===== config.mk =====
export PLATFORM = asap7
export DESIGN_NAME = xf100_ifu_fetch
export DESIGN_NICKNAME = d
export VERILOG_FILES = /design/src/rtl/xf100_ifu_fetch_pkg.sv /design/src/rtl/xf100_ifu_fifo.sv /design/src/rtl/xf100_ifu_fetch.sv
export SDC_FILE = /design/constraint.sdc
export NUM_CORES = 1
export LEC_CHECK = 0
export ABC_AREA = 0
export BUFFER_PORTS_ARGS = -buffer_cell BUFx4_ASAP7_75t_R
export CORE_MARGIN = 2
export CORE_UTILIZATION = 30
export CORNER = TC
export DETAILED_ROUTE_END_ITERATION = 16
export GPL_TIMING_DRIVEN = 0
export SLEW_MARGIN = 20
export SYNTH_ARGS = -nofsm -noshare
export SYNTH_HDL_FRONTEND = slang
export SYNTH_SLANG_ARGS = --single-unit

===== constraint.sdc =====
# times in ps, capacitances in fF
create_clock -name clk -period 280 [get_ports clk]
set_input_delay 14 -clock clk [delete_from_list [all_inputs] [get_ports clk]]
set_output_delay 14 -clock clk [all_outputs]
set_load 0.5 [all_outputs]

===== src/rtl/xf100_ifu_fetch_pkg.sv =====
// Shared constants, FSM encoding and J-immediate decode for the xf100 fetch unit.
package xf100_ifu_fetch_pkg;

  localparam int          XF100_PC_SIZE    = 32;
  localparam int          XF100_INSTR_SIZE = 32;
  localparam logic [31:0] IFU_RESET_PC     = 32'h8000_0000;
  localparam logic [6:0]  OPC_JAL          = 7'b1101111;

  typedef enum logic {
    ST_BOOT  = 1'b0,
    ST_FETCH = 1'b1
  } ifu_state_e;

  // J-type immediate, sign-extended to the PC width.
  function automatic logic [XF100_PC_SIZE-1:0] jal_imm(input logic [XF100_INSTR_SIZE-1:0] instr);
    return {{(XF100_PC_SIZE-20){instr[31]}}, instr[19:12], instr[20], instr[30:21], 1'b0};
  endfunction

endpackage


===== src/rtl/xf100_ifu_fifo.sv =====
// Synchronous FIFO with flush; push and pop may coincide at any occupancy, including full.
module xf100_ifu_fifo #(
  parameter int WIDTH = 65,
  parameter int DEPTH = 2
) (
  input  logic                       clk,
  input  logic                       rst_n,
  input  logic                       flush_i,
  input  logic                       push_i,
  input  logic [WIDTH-1:0]           data_i,
  input  logic                       pop_i,
  output logic [WIDTH-1:0]           data_o,
  output logic [$clog2(DEPTH):0]     count_o,
  output logic                       full_o,
  output logic                       empty_o
);
  localparam int AW = $clog2(DEPTH);

  logic [WIDTH-1:0] mem_q [DEPTH];
  logic [AW-1:0]    wptr_q, rptr_q;
  logic [AW:0]      count_q, count_d;
  logic             do_push, do_pop;

  assign full_o  = (count_q == (AW+1)'(DEPTH));
  assign empty_o = (count_q == '0);
  assign count_o = count_q;
  assign data_o  = mem_q[rptr_q];

  always_comb begin
    do_pop  = pop_i && !empty_o;
    do_push = push_i && (!full_o || pop_i);
    count_d = count_q;
    if (do_push && !do_pop)      count_d = count_q + (AW+1)'(1);
    else if (!do_push && do_pop) count_d = count_q - (AW+1)'(1);
  end

  always_ff @(posedge clk or negedge rst_n) begin
    if (!rst_n) begin
      wptr_q  <= '0;
      rptr_q  <= '0;
      count_q <= '0;
      for (int i = 0; i < DEPTH; i++) mem_q[i] <= '0;
    end else if (flush_i) begin
      wptr_q  <= '0;
      rptr_q  <= '0;
      count_q <= '0;
    end else begin
      if (do_push) begin
        mem_q[wptr_q] <= data_i;
        wptr_q        <= wptr_q + AW'(1);
      end
      if (do_pop) rptr_q <= rptr_q + AW'(1);
      count_q <= count_d;
    end
  end

endmodule


===== src/rtl/xf100_ifu_fetch.sv =====
// xf100 instruction fetch: sequential PC generation, in-order bus requests, instruction buffer, redirect.
// Optional static JAL redirect on predecode is enabled by defining XF100_IFU_STATIC_JAL_EN.
module xf100_ifu_fetch
  import xf100_ifu_fetch_pkg::*;
#(
  parameter int                 PC_SIZE    = XF100_PC_SIZE,
  parameter int                 INSTR_SIZE = XF100_INSTR_SIZE,
  parameter logic [PC_SIZE-1:0] RESET_PC   = PC_SIZE'(IFU_RESET_PC),
  parameter int                 FIFO_DEPTH = 2
) (
  input  logic                  clk,
  input  logic                  rst_n,
  output logic                  ifu_o_req_valid,
  input  logic                  ifu_i_req_ready,
  output logic [PC_SIZE-1:0]    ifu_o_req_addr,
  input  logic                  ifu_i_rsp_valid,
  input  logic [INSTR_SIZE-1:0] ifu_i_rsp_instr,
  input  logic                  ifu_i_rsp_err,
  output logic                  ifu_o_rsp_ready,
  output logic                  ifu_o_instr_valid,
  input  logic                  ifu_i_instr_ready,
  output logic [INSTR_SIZE-1:0] ifu_o_instr,
  output logic [PC_SIZE-1:0]    ifu_o_pc,
  output logic                  ifu_o_instr_err,
  input  logic                  exu_i_redirect_valid,
  input  logic [PC_SIZE-1:0]    exu_i_redirect_pc
);
  localparam int              AW      = $clog2(FIFO_DEPTH);
  localparam int              CW      = AW + 1;
  localparam int              FW      = INSTR_SIZE + PC_SIZE + 1;
  localparam logic [CW:0]     DEPTH_W = (CW+1)'(FIFO_DEPTH);

  ifu_state_e           state_q, state_d;
  logic [PC_SIZE-1:0]   fetch_pc_q, fetch_pc_d;
  logic [CW-1:0]        outst_q, outst_d, drop_q, drop_d;
  logic [PC_SIZE-1:0]   pcq_q [FIFO_DEPTH];
  logic [AW-1:0]        pcq_wptr_q, pcq_rptr_q;
  logic                 req_hs, rsp_v, rsp_keep, any_redir, fifo_pop, fifo_full, fifo_empty;
  logic [CW-1:0]        fifo_count;
  logic [FW-1:0]        fifo_wdata, fifo_rdata;
  logic [PC_SIZE-1:0]   redir_pc;
  logic                 jal_fire;
  logic [PC_SIZE-1:0]   jal_pc;

  assign redir_pc        = exu_i_redirect_pc & ~PC_SIZE'(3);
  assign ifu_o_req_addr  = fetch_pc_q;
  assign ifu_o_rsp_ready = 1'b1;

`ifdef XF100_IFU_STATIC_JAL_EN
  logic               jal_vld_q;
  logic [PC_SIZE-1:0] jal_pc_q;
  logic               jal_hit;

  assign jal_hit = rsp_keep && !ifu_i_rsp_err && (ifu_i_rsp_instr[6:0] == OPC_JAL);

  always_ff @(posedge clk or negedge rst_n) begin
    if (!rst_n) begin
      jal_vld_q <= 1'b0;
      jal_pc_q  <= '0;
    end else begin
      jal_vld_q <= jal_hit;
      jal_pc_q  <= pcq_q[pcq_rptr_q] + PC_SIZE'(jal_imm(ifu_i_rsp_instr));
    end
  end

  assign jal_fire = jal_vld_q;
  assign jal_pc   = jal_pc_q;
`else
  assign jal_fire = 1'b0;
  assign jal_pc   = '0;
`endif

  always_comb begin
    state_d = state_q;
    case (state_q)
      ST_BOOT:  state_d = ST_FETCH;
      ST_FETCH: state_d = ST_FETCH;
      default:  state_d = ST_BOOT;
    endcase
  end

  // Buffer space is reserved at request time, so a response can always be pushed.
  always_comb begin
    any_redir       = exu_i_redirect_valid || jal_fire;
    ifu_o_req_valid = (state_q == ST_FETCH) && !any_redir && !fifo_full &&
                      (({1'b0, outst_q} + {1'b0, fifo_count}) < DEPTH_W);
    req_hs          = ifu_o_req_valid && ifu_i_req_ready;
    rsp_v           = ifu_i_rsp_valid && (outst_q != '0);
    rsp_keep        = rsp_v && (drop_q == '0) && !any_redir;
    outst_d         = outst_q + CW'(req_hs) - CW'(rsp_v);

    drop_d = drop_q;
    if (any_redir)                       drop_d = outst_d;
    else if (rsp_v && (drop_q != '0))    drop_d = drop_q - CW'(1);

    fetch_pc_d = fetch_pc_q;
    if (exu_i_redirect_valid) fetch_pc_d = redir_pc;
    else if (jal_fire)        fetch_pc_d = jal_pc;
    else if (req_hs)          fetch_pc_d = fetch_pc_q + PC_SIZE'(4);

    fifo_pop   = ifu_o_instr_valid && ifu_i_instr_ready && !exu_i_redirect_valid;
    fifo_wdata = {ifu_i_rsp_instr, pcq_q[pcq_rptr_q], ifu_i_rsp_err};
  end

  always_ff @(posedge clk or negedge rst_n) begin
    if (!rst_n) begin
      state_q    <= ST_BOOT;
      fetch_pc_q <= RESET_PC;
      outst_q    <= '0;
      drop_q     <= '0;
      pcq_wptr_q <= '0;
      pcq_rptr_q <= '0;
      for (int i = 0; i < FIFO_DEPTH; i++) pcq_q[i] <= '0;
    end else begin
      state_q    <= state_d;
      fetch_pc_q <= fetch_pc_d;
      outst_q    <= outst_d;
      drop_q     <= drop_d;
      if (req_hs) begin
        pcq_q[pcq_wptr_q] <= fetch_pc_q;
        pcq_wptr_q        <= pcq_wptr_q + AW'(1);
      end
      if (rsp_v) pcq_rptr_q <= pcq_rptr_q + AW'(1);
    end
  end

  xf100_ifu_fifo #(
    .WIDTH (FW),
    .DEPTH (FIFO_DEPTH)
  ) u_fifo (
    .clk     (clk),
    .rst_n   (rst_n),
    .flush_i (exu_i_redirect_valid),
    .push_i  (rsp_keep),
    .data_i  (fifo_wdata),
    .pop_i   (fifo_pop),
    .data_o  (fifo_rdata),
    .count_o (fifo_count),
    .full_o  (fifo_full),
    .empty_o (fifo_empty)
  );

  assign ifu_o_instr_valid = !fifo_empty;
  assign {ifu_o_instr, ifu_o_pc, ifu_o_instr_err} = fifo_empty ? '0 : fifo_rdata;

endmodule

Yosys cells after proc, flatten, opt, wreduce, memory -nomap -nowiden
Index checks and enable logic that the tools add are counted.
{ "word_totals": {"mem_bits_rw": 0, "wordCells": 93, "mem_bits_ro": 0, "memories": 0, "latchBits": 0, "register_bits": 237, "input_bits": 71} }
{ "op_classes": {"reduce_logical": 32, "div": 0, "n_addsub": 11, "n_mux": 24, "n_bitwise": 5, "n_shift": 0, "n_lt_le_gt_ge": 7, "n_eq_ne": 1, "mul": 0} }
{ "ops": {"columns": ["operator", "n"], "rows": [
  ["$mux W65", 5],
  ["$mux W32", 6],
  ["$bwmux W130", 1],
  ["$demux W65 S1", 1],
  ["$bwmux W64", 1],
  ["$add A32 B3 Y32 const B", 1],
  ["$demux W32 S1", 1],
  ["$logic_and A1 B1 Y1", 16],
  ["$reduce_bool A2 Y1", 6],
  ["$mux W2", 5],
  ["$ge A2 B2 Y1 const B", 4],
  ["$not A1 Y2", 4],
  ["$logic_not A1 Y1", 5],
  ["$add A1 B1 Y1 const B", 4],
  ["$logic_not A2 Y1", 2],
  ["$lt A2 B1 Y1 const B", 2],
  ["$mux W1", 4],
  ["$sub A2 B1 Y2 const B", 2],
  ["$add A2 B2 Y3", 1],
  ["$lt A3 B2 Y1 const B", 1],
  ["$reduce_bool A3 Y1", 1],
  ["$add A2 B1 Y2", 1],
  ["$add A2 B1 Y2 const B", 1],
  ["$eq A2 B2 Y1 const B", 1],
  ["4 further kinds", 4]
]} }

Logic depth before layout (Yosys ltp)
{ "logic_depth": {"ltp_word": 11, "ltp_mapped": 8, "mapped_depth_nobuf": 5} }

Modules after synthesis
A second synthesis with hierarchy kept.
{ "unflattened": {"hier_cells": 1300, "hier_area_um2": 184.889} }
{ "by_module_without_submodules": {"columns": ["mod", "area_per_inst_um2", "cells_per_inst", "n_inst"], "rows": [
  ["xf100_ifu_fifo", 101.244, 675, 1],
  ["xf100_ifu_fetch", 83.645, 625, 1]
]} }

Worst setup path before layout
Ideal clock, no wire load.
{ "synth_path": {"path_type": "reg-to-reg", "startpoint": "register fetch_pc_q[2], in the netlist ifu_o_req_addr[2]", "endpoint": "register fetch_pc_q[26], in the netlist ifu_o_req_addr[26]", "slack_ps": -27.3, "setup_time_ps": 8.7, "synth_period_minus_slack_ps": 307.3, "arrival_time_ps": 298.6, "t_required_ps": 271.3, "path_buffers": 1, "stages_incl_launch_ff": 7, "path_cell_list": "DFFASRHQNx1 -> OR4x2 -> OR3x1 -> BUFx6f -> OR4x1 -> OA211x2 -> OR3x1"} }
{ "synth_between": {"elab_chain_cells": 3} }
{ "synth_rtl": {"columns": ["item", "line", "rtl"], "rows": [
  ["from (decl)", "xf100_ifu_fetch.sv:34", "logic [PC_SIZE-1:0] fetch_pc_q, fetch_pc_d;"],
  ["from (signal assigned)", "xf100_ifu_fetch.sv:116", "fetch_pc_q <= fetch_pc_d;"],
  ["$add A32 B3 Y32", "xf100_ifu_fetch.sv:99", "else if (req_hs) fetch_pc_d = fetch_pc_q + PC_SIZE'(4);"],
  ["$mux W32", "xf100_ifu_fetch.sv:99", null],
  ["$mux W32", "xf100_ifu_fetch.sv:97", "if (exu_i_redirect_valid) fetch_pc_d = redir_pc;"]
]} }
No other way between the ends. The select of a mux whose other input is x is not followed.
A chain may end at the register's enable or synchronous reset.

Worst setup path in the final report
{ "layout_path": {"startpoint": "register outst_q[1]", "endpoint": "register u_fifo.mem_q[128] (netlist name)"} }
{ "layout_between": {"elab_chain_cells": 6} }
{ "layout_rtl": {"columns": ["item", "line", "rtl"], "rows": [
  ["from (decl)", "xf100_ifu_fetch.sv:35", "logic [CW-1:0] outst_q, outst_d, drop_q, drop_d;"],
  ["from (signal assigned)", "xf100_ifu_fetch.sv:117", "outst_q <= outst_d;"],
  ["$reduce_bool A2 Y1", "xf100_ifu_fetch.sv:88", "rsp_v = ifu_i_rsp_valid && (outst_q != '0);"],
  ["$logic_and A1 B1 Y1", "xf100_ifu_fetch.sv:88", null],
  ["$logic_and A1 B1 Y1 (2 in series)", "xf100_ifu_fetch.sv:89", "rsp_keep = rsp_v && (drop_q == '0) && !any_redir;"],
  ["$logic_and A1 B1 Y1", "xf100_ifu_fifo.sv:31", "do_push = push_i && (!full_o || pop_i);"],
  ["$reduce_and A2 Y1 (no source line)", null, null],
  ["to (signal, indexed assignment)", "xf100_ifu_fifo.sv:49", "mem_q[wptr_q] <= data_i;"],
  ["to (decl)", "xf100_ifu_fifo.sv:19", "logic [WIDTH-1:0] mem_q [DEPTH];"]
]} }
No other way between the ends.

==> summary.md <==
| Metric | Value |
|---|---|
| Area Growth Syn to Fin | `47.74%` |
| Startpoint Class | `register` |
| Total CTS buffers | `15` |
| CP Capture Type | `register` |
| Data required, critical path | `352 ps` |
| Synthesized area | `170.8 um2` |
| Pint | `0.002773 W` |
| Vias in the first global route | `12540` |
| Hold WC Path Type | `primary input to register` |
| Iter 0 DRT Violations | `359` |
| Die span in x | `27.86 um` |
| Via count | `13950` |
| Synth area leader | `DFFASRHQNx1` |
| Residual DRC | `0` |
| Synth cell types | `33` |
| Warnings, synthesis | `1` |
| Logic pwr share | `37.6%` |
| Failing checks | `negative setup slack` |
| RSZ-0062 raised after global routing | `true` |
| Top FF cell, synth | `DFFASRHQNx1` |
| Share of cells above drive strength 1 | `44.28%` |
| Mapped Cells | `1211` |
| Max-cap viol count | `0` |
| Core area | `558.1 um2` |
| CP max stage cell | `DFFASRHQNx1` |
| Synth Area per Inst | `0.1411 um2` |
| CP Class | `register to register` |
| Worst-Margin Slew | `167.0 ps` |
| Die area | `776.3 um2` |
| First-pass GRT wire length | `7.289 mm` |
| Net Sw Frac | `32.26%` |
| Layout Nets | `1970` |
| Crit-path max cell delay | `56 ps` |
| Worst-path cell chain | `BUFx3, NAND2x2, AND4x2, AND4x2, BUFx6f, BUFx12f, BUFx12f, NOR2x2, AO21x1` |
| Port Buffers | `163` |
| Setup WS pre-CTS | `-43.14 ps` |
| Worst VDD drop | `0.005652 V` |
| Post-layout util | `45.22%` |
| Die height | `27.86 um` |
| Clk pwr share | `18.1%` |
| Rows | `87` |
| Final Hold Viols | `0` |
| FF+latch count, synth | `227` |
| Pwr Density | `16220 nW/um2` |
| GRT overflow | `0` |
| Diode count | `0` |
| Most frequent cell after synthesis | `DFFASRHQNx1` |
| Setup violations, final | `281` |
| Gpl congestion | `0.5367` |
| Clk buf depth | `3` |
| CTS tree | `built` |
| Clock sink total | `227` |
| Root Buffer | `BUFx8` |
| Insertion delay to the later sink of the worst-skew pair | `83 ps` |
| Net Sw Power | `0.001321 W` |
| Crit Path Max Fanout | `5` |
| # IOs | `171` |
| Largest net degree at the start of global routing | `81` |
| Initial core utilization | `30.61%` |
| WL/cell | `2.386 um` |
| Iteration count of the initial detailed-routing pass | `4` |
| Critical path data arrival time | `387 ps` |
| Fin worst setup slack | `-34.48 ps` |
| Register share of total power | `44.3%` |
| Antenna-violating nets left | `0` |
| Fraction of registers with async set/reset | `100.0%` |
| H-tree levels | `1` |
| Post-Route WL | `4.963 mm` |
| Synth top area share | `50.38%` |
| Final Skew | `6.950 ps` |
| Register area share after synthesis | `50.38%` |
| Total track usage | `7.399%` |
| Via density | `6.709` |
| Clk slew on worst S/H paths | `16 ps` |
| Slew Viols, Final | `0` |
| Minimum period implied by the final worst setup slack | `314.5 ps` |
| Static leakage | `241.6 nW` |
| Fmax | `3180 MHz` |
| Max-slew headroom | `47.83%` |
| HPWL after detailed placement | `3.328 mm` |
| Final worst-path cycle share | `112.3%` |
| Post-synth top cells | `DFFASRHQNx1 (227), AO21x1 (164), INVx1 (145)` |
| Area contributors post-synth | `DFFASRHQNx1 (50%), AO21x1 (8.4%), NOR2x1 (7.1%), NAND2x1 (6.5%), OA21x2 (5.8%)` |
| Hold_ws | `4.286 ps` |
| Setup_tns | `-6921 ps` |
| Outcome | `finished with violations` |
[cell usage in the layout, fill, tap and decap left out, types with 8 or more instances in the layout]
| cell type | n |
|---|---|
| OA211x2 | 68 |
| BUFx3 | 41 |
| BUFx16f | 12 |
| OR3x1 | 51 |
| NAND2x2 | 32 |
| AO32x1 | 11 |
| NAND2x1 | 96 |
| BUFx6f | 92 |
| AND4x1 | 9 |
| INVx1 | 145 |
| BUFx12f | 58 |
| NOR2x2 | 56 |
| AO21x1 | 164 |
| DFFASRHQNx1 | 227 |
| NOR2x1 | 82 |
| OA21x2 | 97 |
| TIEHIx1 | 229 |
| AO221x1 | 8 |
| BUFx2 | 212 |
| BUFx4 | 120 |
| OR4x1 | 15 |
| BUFx4f | 9 |
[per-layer routing]
layer | up-vias | GRT usage (%) | routed length [um]
M1 | 5164 | - | -
M2 | 7866 | 17.61 | 1894
M3 | 834 | 15.31 | 2479
M4 | 90 | 1.947 | 490
M5 | 0 | 0.9880 | 99
M6 | 0 | 0 | 0
M7 | - | 0 | 0
[registers in the layout (all words and copies together), names as in the netlist]
signal,count
u_fifo.mem_q,126
ifu_o_req_addr,30
pcq_q,60
u_fifo.rptr_q,1
u_fifo.wptr_q,1
outst_q,2
u_fifo.count_o,2
pcq_rptr_q,1
state_q,1
drop_q,2
pcq_wptr_q,1
[worst max-delay path, delay by kind of cell (launching register included)]
kind / cells / cell delay, ps
DFF: 1 / 56
and+or+nand+nor: 4 / 109
buffers and inverters: 4 / 101
AOI/OAI and AO/OA: 1 / 23
[stage by stage]
step	instances	cell area, um2	power (W)
floorplan	1442	182.4	0.002840
global placement	1779	204.1	0.003083
detailed placement	1782	205.4	0.003100
CTS	2047	243.7	0.004011
global route	2080	252.4	0.004239
finish	2080	252.4	0.004094
[final cells by class]
cell class | count | area (um2)
fill | 2619 | 305.8
timing repair buffer | 440 | 47.59
inverter | 145 | 6.342
multi-input combinational | 742 | 76.76
buffer | 95 | 14.80
tie | 233 | 10.19
clock inverter | 4 | 0.3499
clock buffer | 20 | 5.205
tap | 174 | 5.074
sequential | 227 | 86.05
[what timing repair did]
action,CTS,global route
endpoints found under the setup margin,280,284
endpoints found under the hold margin,269,0
resized for setup,324,131
hold buffers,181,0
gates cloned,25,12
pin swaps,24,25
setup buffers,36,24
[power by group through the flow]
stage | registers (W) | clock network (W) | logic, W
2_1_floorplan | 0.00175 | 0 | 0.00109
3_3_place_gp | 0.00178 | 0 | 0.00130
3_5_place_dp | 0.00178 | 0 | 0.00132
4_1_cts | 0.00179 | 0.000752 | 0.00147
5_1_grt | 0.00183 | 0.000781 | 0.00162
6_report | 0.00181 | 0.000741 | 0.00154
[final timing paths]
kind	start	to	slack (ps)	cells past startpoint
worst min-delay path	exu_i_redirect_pc[30]	ifu_o_req_addr[30]$_DFFE_PN0P_	4	4
worst max-delay path	outst_q[1]$_DFF_PN0_	u_fifo.mem_q[128]$_DFFE_PN0P_	-34	9
max in group asynchronous	rst_n	u_fifo.mem_q[36]$_DFFE_PN0P_	71	8
worst max register to register	outst_q[1]$_DFF_PN0_	u_fifo.mem_q[128]$_DFFE_PN0P_	-34	9
worst min register to register	pcq_q[3]$_DFFE_PN0P_	pcq_q[3]$_DFFE_PN0P_	72	2
min in group asynchronous	rst_n	state_q$_DFF_PN0_	18	6
[cells by family (layout without fill, tap and decap cells)]
family	Yosys count	after routing	share of synthesized area (%)
other	2	233	0.05121
AOI/OAI and AO/OA	361	361	21.36
DFF	227	227	50.38
and+or+nand+nor	375	376	19.67
xor gates and xnor gates	5	5	0.4694
buffers and inverters	241	704	8.083
Power figures use the tool's default switching activity.
